`config.mk`:
```
export PLATFORM = asap7
export DESIGN_NAME = uart_rx_ctrl
export DESIGN_NICKNAME = d
export VERILOG_FILES = /design/src/rtl/uart_rx_ctrl.sv
export SDC_FILE = /design/constraint.sdc
export NUM_CORES = 1
export LEC_CHECK = 0
export ABC_CLOCK_PERIOD_IN_PS = 340
export BUFFER_PORTS_ARGS = -buffer_cell BUFx4_ASAP7_75t_R
export CAP_MARGIN = 5
export CORE_UTILIZATION = 55
export CORNER = TC
export CTS_BUF_LIST = BUFx16f_ASAP7_75t_R
export DETAILED_ROUTE_END_ITERATION = 12
export HOLD_SLACK_MARGIN = 6.0
export PLACE_DENSITY = 0.79
export SLEW_MARGIN = 20
export SYNTH_ARGS = -nofsm -noshare
export SYNTH_HDL_FRONTEND = slang
export SYNTH_SLANG_ARGS = --single-unit
```
`constraint.sdc`:
```
# times in ps, capacitances in fF
create_clock -name CLK -period 340 [get_ports CLK]
set_input_delay 17 -clock CLK [delete_from_list [all_inputs] [get_ports CLK]]
set_output_delay 17 -clock CLK [all_outputs]
set_load 5 [all_outputs]
```
`src/rtl/uart_rx_ctrl.sv`:
```
// uart_rx_ctrl -- UART receive frame controller.
//
// Sequences one serial frame (start, 8 data bits, optional parity, stop)
// against an oversampling clock. It counts oversample edges inside each bit,
// strobes the start/parity/stop checkers and the deserializer once per bit
// at the check point, and reports each frame with a single data_valid or
// frame_err pulse. Back-to-back frames are accepted without an idle cycle.
//
// Check point CP = prescale/2 + 2, bit end BE = prescale - 1. Every strobe is
// high in the cycle where edge_cnt equals CP. The result pulse is high in the
// cycle where edge_cnt equals BE. prescale and PAR_EN are captured at the
// start of each frame.
//
// Optional feature: define UART_RX_PARITY_EN to build the PARITY state and
// honour PAR_EN / par_err. Without it the frame is always start + 8 data +
// stop, PAR_EN and par_err are ignored and par_chk_en is tied low.

module uart_rx_ctrl (
  input  logic       CLK,
  input  logic       RST,
  input  logic       RX_IN,
  input  logic [5:0] prescale,
  input  logic       PAR_EN,
  input  logic       sampled_bit,
  input  logic       strt_glitch,
  input  logic       par_err,
  input  logic       stp_err,
  output logic       dat_samp_en,
  output logic [5:0] edge_cnt,
  output logic [3:0] bit_cnt,
  output logic       strt_chk_en,
  output logic       par_chk_en,
  output logic       stp_chk_en,
  output logic       deser_en,
  output logic       data_valid,
  output logic       frame_err
);

  typedef enum logic [2:0] {
    IDLE   = 3'd0,
    START  = 3'd1,
    DATA   = 3'd2,
    PARITY = 3'd3,
    STOP   = 3'd4
  } state_t;

  state_t     state;
  logic [5:0] pre_q;      // prescale captured for the frame in flight
  logic [5:0] cp_m1;      // edge index one before the check point
  logic [5:0] be;         // last edge index of a bit
  logic [5:0] be_m1;      // edge index one before the bit end
  logic       pre_cp;     // next cycle is the check point
  logic       pre_be;     // next cycle is the bit end
  logic       at_be;      // this cycle is the bit end
  logic       frame_ok;   // no stop or parity error for the current frame
  logic       cfg_load;   // a new frame starts at the next clock edge

`ifdef UART_RX_PARITY_EN
  logic par_en_q;         // PAR_EN captured for the frame in flight
  logic par_flag;         // parity error seen in this frame
`endif

  // The strobes are registered, so they are decided one edge early: when the
  // counter is about to reach CP (or BE), the pulse is set for the next cycle.
  assign cp_m1  = {1'b0, pre_q[5:1]} + 6'd1;
  assign be     = pre_q - 6'd1;
  assign be_m1  = pre_q - 6'd2;
  assign pre_cp = (edge_cnt == cp_m1);
  assign pre_be = (edge_cnt == be_m1);
  assign at_be  = (edge_cnt == be);

  // A frame starts from IDLE on a low line, or straight out of STOP when the
  // next start bit is already on the line.
  assign cfg_load = !RX_IN && ((state == IDLE) || ((state == STOP) && at_be));

`ifdef UART_RX_PARITY_EN
  assign frame_ok = !stp_err && !par_flag;
`else
  assign frame_ok = !stp_err;
  assign par_chk_en = 1'b0;
`endif

  // The controller only sequences the sampler; the voted bit itself (and,
  // without the parity build, the parity inputs) is consumed elsewhere.
  logic unused_inputs;
`ifdef UART_RX_PARITY_EN
  assign unused_inputs = sampled_bit;
`else
  assign unused_inputs = ^{sampled_bit, PAR_EN, par_err};
`endif

  // Latch the frame configuration at each frame start so mid-frame changes
  // on prescale / PAR_EN only take effect on the next frame.
  always_ff @(posedge CLK or negedge RST) begin
    if (!RST) begin
      pre_q    <= 6'd0;
`ifdef UART_RX_PARITY_EN
      par_en_q <= 1'b0;
`endif
    end else if (cfg_load) begin
      pre_q    <= prescale;
`ifdef UART_RX_PARITY_EN
      par_en_q <= PAR_EN;
`endif
    end
  end

  // Frame sequencer: state, edge/bit counters, strobes and result pulses.
  always_ff @(posedge CLK or negedge RST) begin
    if (!RST) begin
      state       <= IDLE;
      dat_samp_en <= 1'b0;
      edge_cnt    <= 6'd0;
      bit_cnt     <= 4'd0;
      strt_chk_en <= 1'b0;
      stp_chk_en  <= 1'b0;
      deser_en    <= 1'b0;
      data_valid  <= 1'b0;
      frame_err   <= 1'b0;
`ifdef UART_RX_PARITY_EN
      par_chk_en  <= 1'b0;
      par_flag    <= 1'b0;
`endif
    end else begin
      // NOTE: strobes default low every cycle and are only raised for the one
      // cycle they apply to; non-blocking assignment lets a later branch
      // override the default without any ordering hazard.
      strt_chk_en <= 1'b0;
      stp_chk_en  <= 1'b0;
      deser_en    <= 1'b0;
      data_valid  <= 1'b0;
      frame_err   <= 1'b0;
`ifdef UART_RX_PARITY_EN
      par_chk_en  <= 1'b0;
`endif

      case (state)
        IDLE: begin
          edge_cnt <= 6'd0;
          bit_cnt  <= 4'd0;
          if (!RX_IN) begin
            state       <= START;
            dat_samp_en <= 1'b1;
          end
        end

        START: begin
          if (at_be) begin
            edge_cnt <= 6'd0;
            if (strt_glitch) begin
              // Glitch on the start bit: drop the frame without a result.
              state       <= IDLE;
              dat_samp_en <= 1'b0;
            end else begin
              state   <= DATA;
              bit_cnt <= 4'd0;
            end
          end else begin
            edge_cnt    <= edge_cnt + 6'd1;
            strt_chk_en <= pre_cp;
          end
        end

        DATA: begin
          if (at_be) begin
            edge_cnt <= 6'd0;
            if (bit_cnt == 4'd7) begin
              bit_cnt <= 4'd0;
`ifdef UART_RX_PARITY_EN
              state   <= par_en_q ? PARITY : STOP;
`else
              state   <= STOP;
`endif
            end else begin
              bit_cnt <= bit_cnt + 4'd1;
            end
          end else begin
            edge_cnt <= edge_cnt + 6'd1;
            deser_en <= pre_cp;
          end
        end

`ifdef UART_RX_PARITY_EN
        PARITY: begin
          if (at_be) begin
            edge_cnt <= 6'd0;
            par_flag <= par_err;
            state    <= STOP;
          end else begin
            edge_cnt   <= edge_cnt + 6'd1;
            par_chk_en <= pre_cp;
          end
        end
`endif

        STOP: begin
          if (at_be) begin
            edge_cnt <= 6'd0;
`ifdef UART_RX_PARITY_EN
            par_flag <= 1'b0;
`endif
            if (!RX_IN) begin
              state <= START;
            end else begin
              state       <= IDLE;
              dat_samp_en <= 1'b0;
            end
          end else begin
            edge_cnt   <= edge_cnt + 6'd1;
            stp_chk_en <= pre_cp;
            if (pre_be) begin
              data_valid <= frame_ok;
              frame_err  <= !frame_ok;
            end
          end
        end

        default: begin
          state       <= IDLE;
          dat_samp_en <= 1'b0;
          edge_cnt    <= 6'd0;
          bit_cnt     <= 4'd0;
        end
      endcase
    end
  end

endmodule

```
`asap7_excerpts/config.mk`:
```
# From asap7/config.mk (excerpt)
# A value set with ?= is a default, which the design's own settings replace.
export DONT_USE_CELLS          = *x1p*_ASAP7* *xp*_ASAP7*
export DONT_USE_CELLS          += SDF* ICG*
export IO_PLACER_H             ?= M4
export IO_PLACER_V             ?= M5
export MIN_ROUTING_LAYER       ?= M2
export MIN_CLK_ROUTING_LAYER   ?= M4
export MAX_ROUTING_LAYER       ?= M7
```
`asap7_excerpts/tech.lef`:
```
# From asap7/lef/asap7_tech_1x_201209.lef (excerpt)
LAYER M2
  TYPE ROUTING ;
  DIRECTION HORIZONTAL ;
  WIDTH 0.018 ;
  PITCH 0.045 0.036 ;
END M2
LAYER M3
  TYPE ROUTING ;
  DIRECTION VERTICAL ;
  PITCH 0.036 ;
  WIDTH 0.018 ;
END M3
LAYER M4
  TYPE ROUTING ;
  DIRECTION HORIZONTAL ;
  PITCH 0.048 ;
  WIDTH 0.024 ;
END M4
LAYER M5
  TYPE ROUTING ;
  DIRECTION VERTICAL ;
  PITCH 0.048 ;
  WIDTH 0.024 ;
END M5
LAYER M6
  TYPE ROUTING ;
  DIRECTION HORIZONTAL ;
  PITCH 0.064 ;
  WIDTH 0.032 ;
END M6
LAYER M7
  TYPE ROUTING ;
  DIRECTION VERTICAL ;
  PITCH 0.064 ;
  WIDTH 0.032 ;
  TYPE ROUTING ;
  DIRECTION VERTICAL ;
END M7
# From asap7/lef/asap7sc7p5t_28_R_1x_220121a.lef (excerpt)
SITE asap7sc7p5t
  CLASS CORE ;
  SIZE 0.054 BY 0.270 ;
END asap7sc7p5t
```
`asap7_excerpts/setRC.tcl`:
```
# From asap7/setRC.tcl (excerpt)
# kohm/um and fF/um, for estimates until the routed wires are extracted.
set_layer_rc -layer M2 -resistance 4.62311E-02 -capacitance 1.84542E-01
set_layer_rc -layer M3 -resistance 3.63251E-02 -capacitance 1.53955E-01
set_layer_rc -layer M4 -resistance 2.03083E-02 -capacitance 1.89434E-01
set_layer_rc -layer M5 -resistance 1.93005E-02 -capacitance 1.71593E-01
set_layer_rc -layer M6 -resistance 1.18619E-02 -capacitance 1.76146E-01
set_layer_rc -layer M7 -resistance 1.25311E-02 -capacitance 1.47030E-01
set_wire_rc -signal -resistance 3.23151E-02 -capacitance 1.73323E-01
set_wire_rc -clock -resistance 5.13971E-02 -capacitance 1.44549E-01
```
`asap7_excerpts/cells.lib`:
```
/* Parts of the Liberty data used for synthesis and timing (excerpt, values as in the source).
   Cells: for some kinds of gate, the type with the most total area after synthesis of the first
   run. Some cells of the worst setup path after layout of the first run are included. Some of that
   path's arcs have their delay table, with only the index points near the path's slews and loads.
   Of an arc's conditions, only those that set its delay on the path are kept. All files have the
   units and conditions of the first. Other cells, attributes and tables are omitted. */
/* asap7/lib/NLDM/asap7sc7p5t_OA_RVT_TT_nldm_211120.lib.gz */
library (asap7sc7p5t_OA_RVT_TT_nldm_211120) {
  delay_model : table_lookup;
  capacitive_load_unit (1,ff);
  leakage_power_unit : "1pW";
  time_unit : "1ps";
  voltage_unit : "1V";
  nom_temperature : 25;
  nom_voltage : 0.7;
  operating_conditions (PVT_0P7V_25C) {
    process : 1;
    temperature : 25;
    voltage : 0.7;
  }
  lu_table_template (delay_template_7x7_x1) {
    variable_1 : input_net_transition;
    variable_2 : total_output_net_capacitance;
  }
  cell (OA22x2_ASAP7_75t_R) {
    area : 0.1458;
    pin (Y) {
      direction : output;
      function : "(A1 * B1) + (A1 * B2) + (A2 * B1) + (A2 * B2)";
      timing () {
        related_pin : "A2";
        timing_sense : positive_unate;
        timing_type : combinational;
        when : "(!A1 * B1 * !B2)";
        cell_rise (delay_template_7x7_x1) {
          index_1 ("20, 40");
          index_2 ("1.44, 2.88");
          values ( \
            "26.2192, 29.8664", \
            "31.7902, 35.4955" \
          );
        }
      }
    }
    pin (A1) {
      direction : input;
      capacitance : 0.547235;
    }
    pin (A2) {
      direction : input;
      capacitance : 0.585863;
    }
    pin (B1) {
      direction : input;
      capacitance : 0.500152;
    }
    pin (B2) {
      direction : input;
      capacitance : 0.554659;
    }
  }
}
/* asap7/lib/NLDM/asap7sc7p5t_SEQ_RVT_TT_nldm_220123.lib */
library (asap7sc7p5t_SEQ_RVT_TT_nldm_220123) {
  lu_table_template (delay_template_7x7) {
    variable_1 : input_net_transition;
    variable_2 : total_output_net_capacitance;
  }
  cell (DFFASRHQNx1_ASAP7_75t_R) {
    area : 0.37908;
    leakage_power () {
      value : 288.555;
    }
    pin (QN) {
      direction : output;
      function : "IQN";
      timing () {
        related_pin : "CLK";
        timing_sense : non_unate;
        timing_type : rising_edge;
        cell_rise (delay_template_7x7) {
          index_1 ("10, 20, 40");
          index_2 ("5.76, 11.52");
          values ( \
            "80.8384, 105.117", \
            "84.197, 108.496", \
            "89.7751, 114.05" \
          );
        }
      }
    }
    pin (CLK) {
      direction : input;
      capacitance : 0.462899;
    }
    pin (D) {
      direction : input;
      capacitance : 0.561679;
    }
    pin (RESETN) {
      direction : input;
      capacitance : 0.73979;
    }
    pin (SETN) {
      direction : input;
      capacitance : 1.07945;
    }
    ff (IQN,IQNN) {
      clear : "!SETN";
      clocked_on : "CLK";
      next_state : "!D";
      preset : "!RESETN";
    }
  }
}
/* asap7/lib/NLDM/asap7sc7p5t_SIMPLE_RVT_TT_nldm_211120.lib.gz */
library (asap7sc7p5t_SIMPLE_RVT_TT_nldm_211120) {
  lu_table_template (delay_template_7x7_x1) {
    variable_1 : input_net_transition;
    variable_2 : total_output_net_capacitance;
  }
  cell (AND3x1_ASAP7_75t_R) {
    area : 0.08748;
    leakage_power () {
      value : 100.76;
    }
    pin (Y) {
      direction : output;
      function : "(A * B * C)";
    }
    pin (A) {
      direction : input;
      capacitance : 0.589755;
    }
    pin (B) {
      direction : input;
      capacitance : 0.553015;
    }
    pin (C) {
      direction : input;
      capacitance : 0.55229;
    }
  }
  cell (AND4x1_ASAP7_75t_R) {
    area : 0.10206;
    pin (Y) {
      direction : output;
      function : "(A * B * C * D)";
      timing () {
        related_pin : "B";
        timing_sense : positive_unate;
        timing_type : combinational;
        cell_rise (delay_template_7x7_x1) {
          index_1 ("40, 80");
          index_2 ("1.44, 2.88, 5.76");
          values ( \
            "39.8292, 46.6872, 59.0501", \
            "46.3338, 53.5603, 66.1227" \
          );
        }
      }
    }
    pin (A) {
      direction : input;
      capacitance : 0.59462;
    }
    pin (B) {
      direction : input;
      capacitance : 0.552521;
    }
    pin (C) {
      direction : input;
      capacitance : 0.549304;
    }
    pin (D) {
      direction : input;
      capacitance : 0.567779;
    }
  }
  cell (NOR2x1_ASAP7_75t_R) {
    area : 0.08748;
    pin (Y) {
      direction : output;
      function : "(!A * !B)";
      timing () {
        related_pin : "A";
        timing_sense : negative_unate;
        timing_type : combinational;
        cell_rise (delay_template_7x7_x1) {
          index_1 ("10, 20, 40");
          index_2 ("2.88, 5.76");
          values ( \
            "19.6124, 30.8605", \
            "22.4117, 33.688", \
            "27.3509, 39.1046" \
          );
        }
      }
    }
    pin (A) {
      direction : input;
      capacitance : 1.00136;
    }
    pin (B) {
      direction : input;
      capacitance : 1.01718;
    }
  }
  cell (XNOR2x2_ASAP7_75t_R) {
    area : 0.16038;
    leakage_power () {
      value : 236.537;
    }
    pin (Y) {
      direction : output;
      function : "(A * B) + (!A * !B)";
      timing () {
        related_pin : "B";
        timing_sense : negative_unate;
        timing_type : combinational;
        when : "!A";
        cell_fall (delay_template_7x7_x1) {
          index_1 ("20, 40, 80");
          index_2 ("1.44, 2.88, 5.76");
          values ( \
            "38.2382, 41.883, 47.8217", \
            "42.1618, 45.8018, 51.7357", \
            "47.7911, 51.4048, 57.3205" \
          );
        }
      }
    }
    pin (A) {
      direction : input;
      capacitance : 0.972655;
    }
    pin (B) {
      direction : input;
      capacitance : 0.940348;
    }
  }
}
```
# Use of the excerpt's cells after synthesis of the first run
# cell count area_um2
set synth_cells_by_type {}
lappend synth_cells_by_type {DFFASRHQNx1 25 9.477}
lappend synth_cells_by_type {XNOR2x2 11 1.764}
lappend synth_cells_by_type {AND3x1 14 1.225}
lappend synth_cells_by_type {NOR2x1 5 0.437}
lappend synth_cells_by_type {AND4x1 3 0.306}
lappend synth_cells_by_type {OA22x2 2 0.292}
lappend synth_cells_by_type {{other types (31)} 130 12.903}
lappend synth_cells_by_type {total 190 26.404}

# Slew, load and delay along the final worst setup path of the first run
# Extracted parasitics: loads include the wires, and delays are computed at the effective capacitance, not at the whole load.
dict set report layout_path_start {
  path_type {register -> register}
  launch_clock_arrival_ps 36.8
}
# cell arc edges input_wire_delay_ps input_transition_ps fanout output_load_fF arc_delay_ps
set layout_arcs {}
lappend layout_arcs {DFFASRHQNx1 CLK->QN rise->rise 0.0 11.1 7 6.52 84.2}
lappend layout_arcs {AND4x1 B->Y rise->rise 0.5 71.4 2 1.99 47.6}
lappend layout_arcs {XNOR2x2 B->Y rise->fall 0.2 27.0 1 0.53 37.3}
lappend layout_arcs {OA211x2 A1->Y fall->fall 0.0 9.7 4 3.62 38.2}
lappend layout_arcs {NOR2x1 A->Y fall->rise 0.4 23.4 5 4.53 29.4}
lappend layout_arcs {OA21x2 A2->Y rise->rise 1.0 45.8 7 7.16 44.2}
lappend layout_arcs {OA22x2 A2->Y rise->rise 0.4 38.4 1 0.67 29.4}
dict set report layout_capture {
  arrival_ps 349.4
  t_required_ps 359.8
  slack_ps 10.3
}

==> results summary, run 1 <==
The via count is 1798. The time the worst path needs with I/O delays and setup is 329.7 ps. For this run, the top clock speed supported by timing is 3033 MHz. The data required time at the worst endpoint is 360 ps. The average wire per cell in the routed design is 1.453 µm. The count of pins over their slew limit is 0. Compared with the post-synthesis result, the final layout area differs by 22.86%. In this run, the number of DRC markers left after iteration 0 of detailed routing was 40. The sequential cell area fraction in the yosys report is 35.89%. STA classifies the critical path startpoint as a flip-flop. The M2 track demand over resource is 14.77%. The last weighted congestion value of the routability-driven placer came out at 0.4915.

After global routing the overflow that remains totals 0. The floorplan die area came out at 79.71 µm². For this run, asynchronously set or reset flops after synthesis account for 100.0%. In the layout the commonest cells are BUFx4_ASAP7_75t_R, DFFASRHQNx1_ASAP7_75t_R, TIEHIx1_ASAP7_75t_R. Leaving out fill and tap cells, the most frequent cell in the layout is BUFx4_ASAP7_75t_R. The count of mapped cells out of synthesis came out at 190. Entering global routing, the biggest net connects 26 pins. Power spread over the standard cell area amounts to 4972 nW/µm². The wire length of the first global-routing pass is 691 µm. In the synthesized netlist the dominant register cell turns out to be DFFASRHQNx1_ASAP7_75t_R. The maximum ir drop on the vdd rail is 2145 µV. The number of gates resized after CTS came out at 0. The clock network latency to the later pin of the worst-skew pair is 37 ps. Power comes to 0.1613 mW. After routing, the total negative slack on setup checks comes to 0 ps. The number of buffers inserted during clock tree synthesis came out at 3. The post-route netlist has 36.59% of its cells at a drive strength greater than 1.

The number of distinct library cell variants in the gate-level netlist after synthesis is 37. The CTS tree is done. The number of buffers added on ports came out at 26.

Headroom to the max-slew limit came out at 75.44%. The register clock-pin slew on the reported worst setup and hold paths came out at 11 ps. Summed over all layers, the routed wires come to 430 µm. The finished cells cover 32.44 µm². The total of endpoints with negative setup slack in the final report came out at 0. The CTS root buffer is BUFx16f_ASAP7_75t_R. Max-cap violations in this run came to 0.

The starting density of the core is 57.04%. The number of global-route vias before repair came to 1632. The number of synthesis warnings came out at 1.

The worst-margin pin slew is 78.59 ps. The endpoint type of the worst setup path is a flip-flop. The HPWL after detailed placement came out at 350.6 µm. The flow ran to the end, and the final reports show no timing, DRC or antenna violations.

The final critical path takes up 96.96% of the cycle. The M3 track demand over resource came out at 13.88%. The number of iterations in the first detailed-routing pass is 4. In this run the cell area of the synthesized design comes to 26.40 µm².

The average instance in the mapped netlist occupies 0.1390 µm². The repair_antennas step left the layout with diodes totalling 0. The tightest min-delay check is of the in -> async type. The maximum buffer depth of the clock tree came out at 2. The I/O pin total came out at 31.

Of all nets on the critical path, the largest fanout is 7. Global routing used 2.308% of the available M4 tracks. The post-layout net count is 261. The clock skew after layout came out at 1.760 ps. Setup repair after global routing left no endpoint under its margin. Dividing the detail-routed via count by the number of cells gives 6.074. The critical path is of the reg -> reg type. The number of failing hold endpoints at the final stage came out at 0. The number of sinks on the clock net is 25. The cell leakage power is 32.87 nW.

After global routing, the most crowded layer is M2. The placed standard-cell area is 31.17 µm². The H-tree depth is 1. At the worst endpoint, the arrival time is 349 ps. The die extent in y came out at 8.928 µm. In this run the standard cell core region covers 46.29 µm².

Counting flops and latches in the post-synthesis netlist gives 25. The chip width came out at 8.928 µm. The number of remaining DRC errors is 0. The post-detailed-route count of antenna-violating nets is 0. Across every metal layer, demand over resource in global routing totals 6.756%.

The filler cells instantiated in the layout total 259. The standard-cell row count is 25.
## report_power, final
part / switching (mW) / total (mW) / internal (mW)
sequential: 0 / 0.0598 / 0.0598
combinational: 0.00518 / 0.00808 / 0.00288
clock: 0.0314 / 0.0934 / 0.0619
## flip-flops by register name (all words and copies together), names as in the netlist
register	cells
state	3
deser_en	1
edge_cnt	6
strt_chk_en	1
pre_q	6
stp_chk_en	1
bit_cnt	4
frame_err	1
dat_samp_en	1
data_valid	1
## what timing repair did
action / CTS / global route
hold buffers: 1 / 0
setup buffers: 0 / 2
endpoints found under the hold margin: 25 / 0
setup endpoints to repair: 0 / 1
## cells by family (layout without fill, tap and decap cells)
group | Yosys count | count (layout) | synth area share (%)
buffers and inverters | 36 | 68 | 9.001
AND/OR/NAND/NOR | 71 | 71 | 27.55
XOR/XNOR | 18 | 18 | 11.04
AO/OA/AOI/OAI | 38 | 38 | 16.18
other | 2 | 26 | 0.3313
flip-flops | 25 | 25 | 35.89
## metrics by stage
| stage | cells | util, % | hold slack, ps | worst slack, ps |
|---|---|---|---|---|
| floorplan | 214 | - | -4.163 | 17.73 |
| global placement | 289 | 67.34 | 30.41 | 11.20 |
| detailed placement | 289 | 67.34 | 30.39 | 7.647 |
| CTS | 294 | 69.70 | 6.504 | 7.678 |
| global route | 296 | 70.08 | 7.324 | 0.2130 |
| finish | 296 | 70.08 | 4.693 | 10.34 |
## metal layers
layer | share of wire, % | up-vias | routed length, µm
M4 | 11 | 15 | 49
M5 | 2.6 | 0 | 11
M2 | 36 | 966 | 155
M7 | 0 | - | 0
M1 | - | 723 | -
M6 | 0 | 0 | 0
M3 | 50 | 94 | 214
## critical path, stage by stage (launching register included)
cell                     delay, ps
DFFASRHQNx1_ASAP7_75t_R         84
AND4x1_ASAP7_75t_R              48
XNOR2x2_ASAP7_75t_R             37
OA211x2_ASAP7_75t_R             38
NOR2x1_ASAP7_75t_R              29
OA21x2_ASAP7_75t_R              44
OA22x2_ASAP7_75t_R              29
## area by class of cell
class	instances	area [µm²]	area share, %
clock inverter	1	0.05832	0.1798
sequential	25	9.477	29.21
timing repair buffer	39	3.776	11.64
tap	50	1.458	4.494
tie	26	1.137	3.506
clock buffer	3	0.9623	2.966
multi-input combinational	127	14.46	44.58
inverter	25	1.108	3.416
## cells in the mapped netlist, types with 2 or more instances
cell	n	share of area [%]
OA21x2_ASAP7_75t_R	3	1.2
OAI21x1_ASAP7_75t_R	6	2.7
AND3x1_ASAP7_75t_R	14	4.6
NAND3x1_ASAP7_75t_R	2	1.2
OR2x2_ASAP7_75t_R	6	2.0
OA22x2_ASAP7_75t_R	2	1.1
XNOR2x1_ASAP7_75t_R	2	1.3
OR4x1_ASAP7_75t_R	5	1.9
INVx1_ASAP7_75t_R	24	4.0
NOR2x1_ASAP7_75t_R	5	1.7
DFFASRHQNx1_ASAP7_75t_R	25	36
AOI21x1_ASAP7_75t_R	4	1.8
AO32x1_ASAP7_75t_R	2	0.88
OA211x2_ASAP7_75t_R	3	1.3
OR3x1_ASAP7_75t_R	7	2.3
XOR2x2_ASAP7_75t_R	5	3.0
BUFx6f_ASAP7_75t_R	6	3.3
OAI22x1_ASAP7_75t_R	4	2.2
NAND2x1_ASAP7_75t_R	11	3.6
AND2x2_ASAP7_75t_R	8	2.7
BUFx3_ASAP7_75t_R	2	0.66
AND4x1_ASAP7_75t_R	3	1.2
XNOR2x2_ASAP7_75t_R	11	6.7
BUFx2_ASAP7_75t_R	3	0.83
AND5x2_ASAP7_75t_R	2	2.2
AND2x4_ASAP7_75t_R	4	2.2
AO21x1_ASAP7_75t_R	11	3.6
## path summary, 6_finish.rpt
check                                       startpoint                      to  slack (ps)  cells after the start
worst max-delay path              pre_q[2]$_DFFE_PN0P_    pre_q[0]$_DFFE_PN0P_          10                      6
worst min-delay path                               RST  bit_cnt[1]$_DFFE_PN0P_           5                      2
worst max register to register    pre_q[2]$_DFFE_PN0P_    pre_q[0]$_DFFE_PN0P_          10                      6
min in group CLK                               stp_err    data_valid$_DFF_PN0_           7                      3
max in group asynchronous                          RST    pre_q[2]$_DFFE_PN0P_         316                      2
worst min register to register  bit_cnt[3]$_DFFE_PN0P_  bit_cnt[3]$_DFFE_PN0P_          60                      1
Power figures use the tool's default switching activity.
==> inputs of run 2 (changes only) <==
--- a/config.mk
+++ b/config.mk
@@ -14,6 +14,7 @@
 export DETAILED_ROUTE_END_ITERATION = 12
 export HOLD_SLACK_MARGIN = 6.0
 export PLACE_DENSITY = 0.79
+export REMOVE_ABC_BUFFERS = 1
 export SLEW_MARGIN = 20
 export SYNTH_ARGS = -nofsm -noshare
 export SYNTH_HDL_FRONTEND = slang
==> run 2 against run 1 <==
Sequential cell count is the same. Global-route usage grew 0.67 points. Register-to-register slack lost 3 ps. Maximum frequency shrank 0.86%. Sequential share of layout area shrank 0.079 points. Wire length grew 5.6%. Combinational power grew 6.4%. Setup slack lost 2.9 ps. Sequential power is essentially flat. Clock skew grew 0.93 ps. Count of clock-buffer cells in the layout is the same. Final cell count grew 0.34%. Largest cell class unchanged. Highest routed layer unchanged.
==> results summary, run 2 (synthesis gave the netlist of run 1 again) <==
The antenna diode count came out at 0. Leaving out fill and tap cells, the most frequent cells in the layout are BUFx4_ASAP7_75t_R, DFFASRHQNx1_ASAP7_75t_R, TIEHIx1_ASAP7_75t_R. The HPWL after detailed placement is 355.7 µm. The floorplan step set the die width to 8.928 µm.

For this block, wires on M2 add up to 181 µm. Summed over all layers, the global routing overflow is 0. The clock network latency to the later pin of the worst-skew pair came out at 38 ps.

The number of sinks on the clock net is 25. The design draws 0.1650 mW. The length of routed M4 wiring came out at 45 µm. The die extent in y is 8.928 µm. The count of max-cap constraint violations came out at 0. The area growth from synthesis to layout came out at 23.19%.

In the global route stage, overall resource usage came out at 7.429%. The tightest hold margin came out at 6.979 ps. The setup TNS after final layout came out at 0 ps.

The routed via count divided by cell count is 6.199. The largest net degree at the start of global routing came out at 25. STA classifies the critical path startpoint as a flip-flop. The run finished with clean final reports.

The clock skew after layout is 2.685 ps. The core footprint came out at 46.29 µm². The count of filler cells inserted in the layout came out at 243.

The total wire length came out at 454 µm. Setup repair after global routing left no endpoint under its margin. The number of global-route vias before repair is 1761. For the worst setup path, the data arrival time is 353 ps.

In this design, the stage delay of the slowest critical-path cell is 86 ps. The number of gates resized after CTS came out at 0. The worst-margin pin slew came out at 77.59 ps.

For this configuration, the core starts out at a cell density of 57.04%. The I/O pin total came out at 31. The average wire per cell in the routed design is 1.529 µm. The first global-routing pass estimated 755 µm of wire. The CTS root buffer is BUFx16f_ASAP7_75t_R. The number of DRC markers in iteration 0 is 15. The relative max-transition margin came out at 75.75%. The total of endpoints with negative setup slack in the final report came out at 0. The number of buffers inserted during clock tree synthesis is 3. The largest driver fanout on the critical path is 9.

The power per standard cell area is 5072 nW/µm². The count of buffers added on input and output ports is 26. The maximum ir drop on the vdd rail came out at 2583 µV. The number of failing hold endpoints at the final stage is 0. The peak clock frequency supported by timing came out at 3007 MHz. The time the worst path needs with I/O delays and setup is 332.5 ps. The register clock-pin slew on the reported worst setup and hold paths is 13 ps. The count of pins over their slew limit was 0. The critical path in this run is classified as reg -> reg. In the final layout, the registers with the most flip-flops are edge_cnt x6, pre_q x6, bit_cnt x4.

The share of post-route cells with drive strength above 1 is 36.84%. Traced cell by cell, the critical path runs through AND4x1 > XNOR2x2 > OA211x2 > NOR2x1 > OA21x2 > OA22x2. TritonCTS built the clock tree. The kind of path behind the tightest hold check is in -> reg. The maximum buffer depth of the clock tree came out at 2. At the worst endpoint, the required time is 360 ps. The H-tree depth is 1. Wire segments on M3 add up to 213 µm in the final route.

The standard-cell row count is 25. The via count came out at 1841. At the end of routability-driven placement, the weighted congestion stood at 0.4862. The worst setup path is captured at a flip-flop.

In the routed design, unresolved DRC markers number 0. The final worst-path cycle share is 97.80%. The analysis attributes to cell leakage a power of 32.86 nW.

The library cell used most frequently in the layout, excluding fill and tap cells, is BUFx4_ASAP7_75t_R. The number of iterations in the first detailed-routing pass came out at 2. The die covers 79.71 µm². Among all stages on the critical path, the largest delay is contributed by DFFASRHQNx1_ASAP7_75t_R. The post-detailed-route count of antenna-violating nets is 0. The post-layout net count is 262.
## run 2: final timing paths
kind / depth (start not counted) / to / slack, ps / start
worst max-delay path: 6 / pre_q[4]$_DFFE_PN0P_ / 7 / pre_q[1]$_DFFE_PN0P_
worst min-delay path: 3 / data_valid$_DFF_PN0_ / 7 / stp_err
worst max register to register: 6 / pre_q[4]$_DFFE_PN0P_ / 7 / pre_q[1]$_DFFE_PN0P_
worst min register to register: 1 / bit_cnt[3]$_DFFE_PN0P_ / 59 / bit_cnt[3]$_DFFE_PN0P_
max in group asynchronous: 4 / pre_q[3]$_DFFE_PN0P_ / 270 / RST
min in group asynchronous: 3 / pre_q[1]$_DFFE_PN0P_ / 21 / RST
## run 2: repair_timing
item | 4_1_cts | 5_1_grt
endpoints found under the hold margin | 25 | 0
setup buffers | 0 | 0
hold buffers | 3 | 0
## run 2: per-stage QoR
step	setup WS, ps	cell area (µm²)	cells	utilization [%]
after floorplan	0.6551	26.19	203	-
after global placement	13.97	31.26	290	67.53
after CTS	10.69	32.53	297	70.27
after detailed placement	12.47	31.26	290	67.53
final	7.469	32.53	297	70.27
after global routing	1.687	32.53	297	70.27
## run 2: report_power, final
| group | switching, mW | internal [mW] |
|---|---|---|
| registers | 0 | 0.0598 |
| logic | 0.00541 | 0.00317 |
| clock network | 0.0339 | 0.0627 |
## run 2: area by class of cell
| cell class | instances | area (µm²) | area share (%) |
|---|---|---|---|
| clock buffer | 3 | 0.9623 | 2.958 |
| clock inverter | 1 | 0.08748 | 0.2689 |
| inverter | 25 | 1.108 | 3.407 |
| multi-input combinational | 127 | 14.46 | 44.46 |
| sequential | 25 | 9.477 | 29.13 |
| tap | 50 | 1.458 | 4.482 |
| tie | 26 | 1.137 | 3.496 |
| timing repair buffer | 40 | 3.835 | 11.79 |
## run 2: metal layers
layer | vias to the layer above | GRT usage [%] | part of all wire [%]
M1 | 724 | - | -
M2 | 997 | 17.18 | 40
M3 | 103 | 14.16 | 47
M4 | 17 | 2.466 | 9.9
M5 | 0 | 2.582 | 3.1
M6 | 0 | 0 | 0
M7 | - | 0 | 0
## run 2: critical path: cells and delay by family (launching register included)
family,cells,cell delay (ps)
AO/OA/AOI/OAI,3,112
flip-flops,1,86
AND/OR/NAND/NOR,2,76
XOR/XNOR,1,37
==> inputs of run 3 (changes only) <==
--- a/config.mk
+++ b/config.mk
@@ -14,6 +14,7 @@
 export DETAILED_ROUTE_END_ITERATION = 12
 export HOLD_SLACK_MARGIN = 6.0
 export PLACE_DENSITY = 0.79
+export RECOVER_POWER = 100
 export REMOVE_ABC_BUFFERS = 1
 export SLEW_MARGIN = 20
 export SYNTH_ARGS = -nofsm -noshare
==> run 3 against run 2 <==
Non-clock buffer count unchanged. Final cell count unchanged. Sequential cell count unchanged. Clock skew up 0.079 ps. Highest routed layer unchanged. Critical endpoint unchanged. Largest cell class unchanged. Die area unchanged. Power down 0.26%. Core utilization down 0.38 points. Worst hold slack worse by 0.15 ps.
==> results summary, run 3 (synthesis gave the netlist of run 1 again) <==
The flow ran to the end, and the final reports show no timing, DRC or antenna violations. The time the worst path needs with I/O delays and setup came out at 333.4 ps. The total global routing track utilization is 7.429%. The count of pins over their slew limit is 0. The peak per-stage delay on the critical path is 86 ps. The tightest hold margin came out at 6.827 ps. The clock network latency to the later pin of the worst-skew pair came out at 38 ps. Clock-pin slew was measured on the worst setup and hold paths at 13 ps.

The cell area after layout came out at 32.35 µm². The first global-routing pass estimated 755 µm of wire. The floorplan die area is 79.71 µm².

The path with the worst hold slack has its endpoint at data_valid$_DFF_PN0_. The total overflow left after global routing is 0. The highest layer touched by signal routing is M5. The cell depth of the worst min-delay path is 3. For flop-to-flop paths, the worst setup slack is 7 ps. The total wire length is 452 µm. The share of post-route cells with drive strength above 1 is 36.44%.

The count of filler cells inserted in the layout came out at 250. In the final layout, the registers with the most flip-flops are edge_cnt x6, pre_q x6, bit_cnt x4. The worst register-to-register path begins at pre_q[1]$_DFFE_PN0P_.

TritonCTS built the clock tree. The worst endpoint data arrival time came out at 353 ps. The number of global-route vias before repair is 1761. The placed standard-cell area is 31.26 µm². The standard-cell row count is 25. The signal on the critical path passes through AND4x1 > XNOR2x2 > OA211x2 > NOR2x1 > OA21x2 > OA22x2. The routed layout has 1843 vias. The number of iterations in the first detailed-routing pass is 3. The antenna diode count is 0. The number of cells traversed by the worst register-to-register path came out at 6.

The number of failing hold endpoints at the final stage is 0. The count of max-cap constraint violations is 0. The number of remaining DRC errors came out at 0. The HPWL after detailed placement came out at 355.7 µm. The worst setup path is captured at a flip-flop. The top cell types in the final layout, fill and taps aside, are INVx1_ASAP7_75t_R, DFFASRHQNx1_ASAP7_75t_R, TIEHIx1_ASAP7_75t_R, BUFx4_ASAP7_75t_R, AND3x1_ASAP7_75t_R. The endpoint identified for the worst register-to-register timing path is pre_q[4]$_DFFE_PN0P_.

The worst hold path begins at stp_err. The number of buffers added on ports is 26. The final worst-path cycle share is 98.06%. The detail route stage leaves a number of antenna-violating nets equal to 0.

The area growth from synthesis to layout is 22.53%. The relative max-transition margin came out at 65.36%. The post-CTS setup buffer count came out at 0. The sum of routed wire segments on M2 is 179 µm. The maximum buffer depth of the clock tree is 2. For this design, the CTS-stage hold fixing added 3 buffers. The worst-margin pin slew is 110.8 ps. Along the worst path, the maximum fanout reaches 9. The routed via count divided by cell count is 6.205. The die is 8.928 µm tall. Setup violations remaining at the end of the flow were counted as 0. The data required time at the worst endpoint is 360 ps. The setup TNS after final layout is 0 ps. The sum of buffers and inverters on the critical path is 0. The number of gates resized after CTS is 0. The number of DRC markers in iteration 0 is 19. The analysis attributes to cell leakage a power of 32.27 nW. In this run the number of H-tree levels came out at 1.

The worst setup path is launched from a flip-flop. The core footprint is 46.29 µm². The number of clock buffers added by TritonCTS is 3. Power spread over the standard cell area amounts to 5086 nW/µm². For this design, the slowest cell found on the critical path is DFFASRHQNx1_ASAP7_75t_R. The last weighted congestion value of the routability-driven placer is 0.4862. At the end of the flow, the number of nets in the layout was 262.

The starting density of the core came out at 57.04%. The routed length on M3 came out at 212 µm. The largest net degree at the start of global routing came out at 25. In this run the clock root is driven by a BUFx16f_ASAP7_75t_R. The worst hold path belongs to the class in -> reg. In this design, the largest share of critical-path delay is due to compound AO/OA/AOI/OAI gates. The clock skew after layout is 2.764 ps. The chip width is 8.928 µm. Detailed routing placed a total of 46 µm of wire on M4.

IR analysis of the VDD net gives a maximum drop of 2580 µV. The number of sinks on the clock net came out at 25. The average wire per cell in the routed design is 1.522 µm.

The I/O pin total came out at 31. The classification of the worst setup path is reg -> reg. Setup repair after global routing left no endpoint under its margin. The peak clock frequency supported by timing came out at 2999 MHz.
-- run 3: cell types whose count changed in the layout (fill, tap and decap cells not counted) --
cell                change
BUFx3_ASAP7_75t_R       -5
BUFx2_ASAP7_75t_R       +6
INVx2_ASAP7_75t_R       -1
AND2x4_ASAP7_75t_R      -1
AND2x2_ASAP7_75t_R      +1
BUFx4_ASAP7_75t_R       -1
INVx1_ASAP7_75t_R       +1
-- run 3: through the flow --
stage	total power [mW]	utilization, %	setup WS [ps]	instances
after CTS	0.1656	70.27	10.69	297
after global routing	0.1685	69.89	1.687	297
after detailed placement	0.06889	67.53	12.47	290
final	0.1645	69.89	6.584	297
after floorplan	0.06347	-	0.6551	203
after global placement	0.06886	67.53	13.97	290
-- run 3: worst reg2reg max path, stage by stage, from the launching register on --
cell and delay, ps:
DFFASRHQNx1_ASAP7_75t_R 86, AND4x1_ASAP7_75t_R 47, XNOR2x2_ASAP7_75t_R 37, OA211x2_ASAP7_75t_R 39
NOR2x1_ASAP7_75t_R 30, OA21x2_ASAP7_75t_R 45, OA22x2_ASAP7_75t_R 31
-- run 3: power by group --
group	switching, mW	internal, mW
Combinational	0.00540	0.00304
Sequential	0	0.0598
Clock	0.0336	0.0627
Total	0.0390	0.126
-- run 3: worst max-delay path by stage --
stage	from	endpoint	slack, ps	depth (start not counted)
2_1_floorplan	pre_q[1]$_DFFE_PN0P_	bit_cnt[2]$_DFFE_PN0P_	0.7	6
3_3_place_gp	pre_q[1]$_DFFE_PN0P_	bit_cnt[2]$_DFFE_PN0P_	14	6
3_5_place_dp	pre_q[1]$_DFFE_PN0P_	bit_cnt[2]$_DFFE_PN0P_	12	6
4_1_cts	pre_q[1]$_DFFE_PN0P_	pre_q[4]$_DFFE_PN0P_	11	6
5_1_grt	pre_q[1]$_DFFE_PN0P_	pre_q[4]$_DFFE_PN0P_	2	6
6_report	pre_q[1]$_DFFE_PN0P_	pre_q[4]$_DFFE_PN0P_	7	6
-- run 3: cell type report --
class,instances,area (µm²),area share [%]
Timing Repair Buffer,40,3.732,11.54
Clock inverter,1,0.08748,0.2704
Multi-Input combinational cell,127,14.41,44.52
Inverter,25,1.094,3.380
Tap cell,50,1.458,4.507
Sequential cell,25,9.477,29.29
Tie cell,26,1.137,3.515
Clock buffer,3,0.9623,2.974
-- run 3: per-layer routing --
layer	up-vias	GRT usage, %
M7	-	0
M6	0	0
M5	0	2.582
M4	17	2.466
M3	102	14.16
M2	1000	17.18
M1	724	-
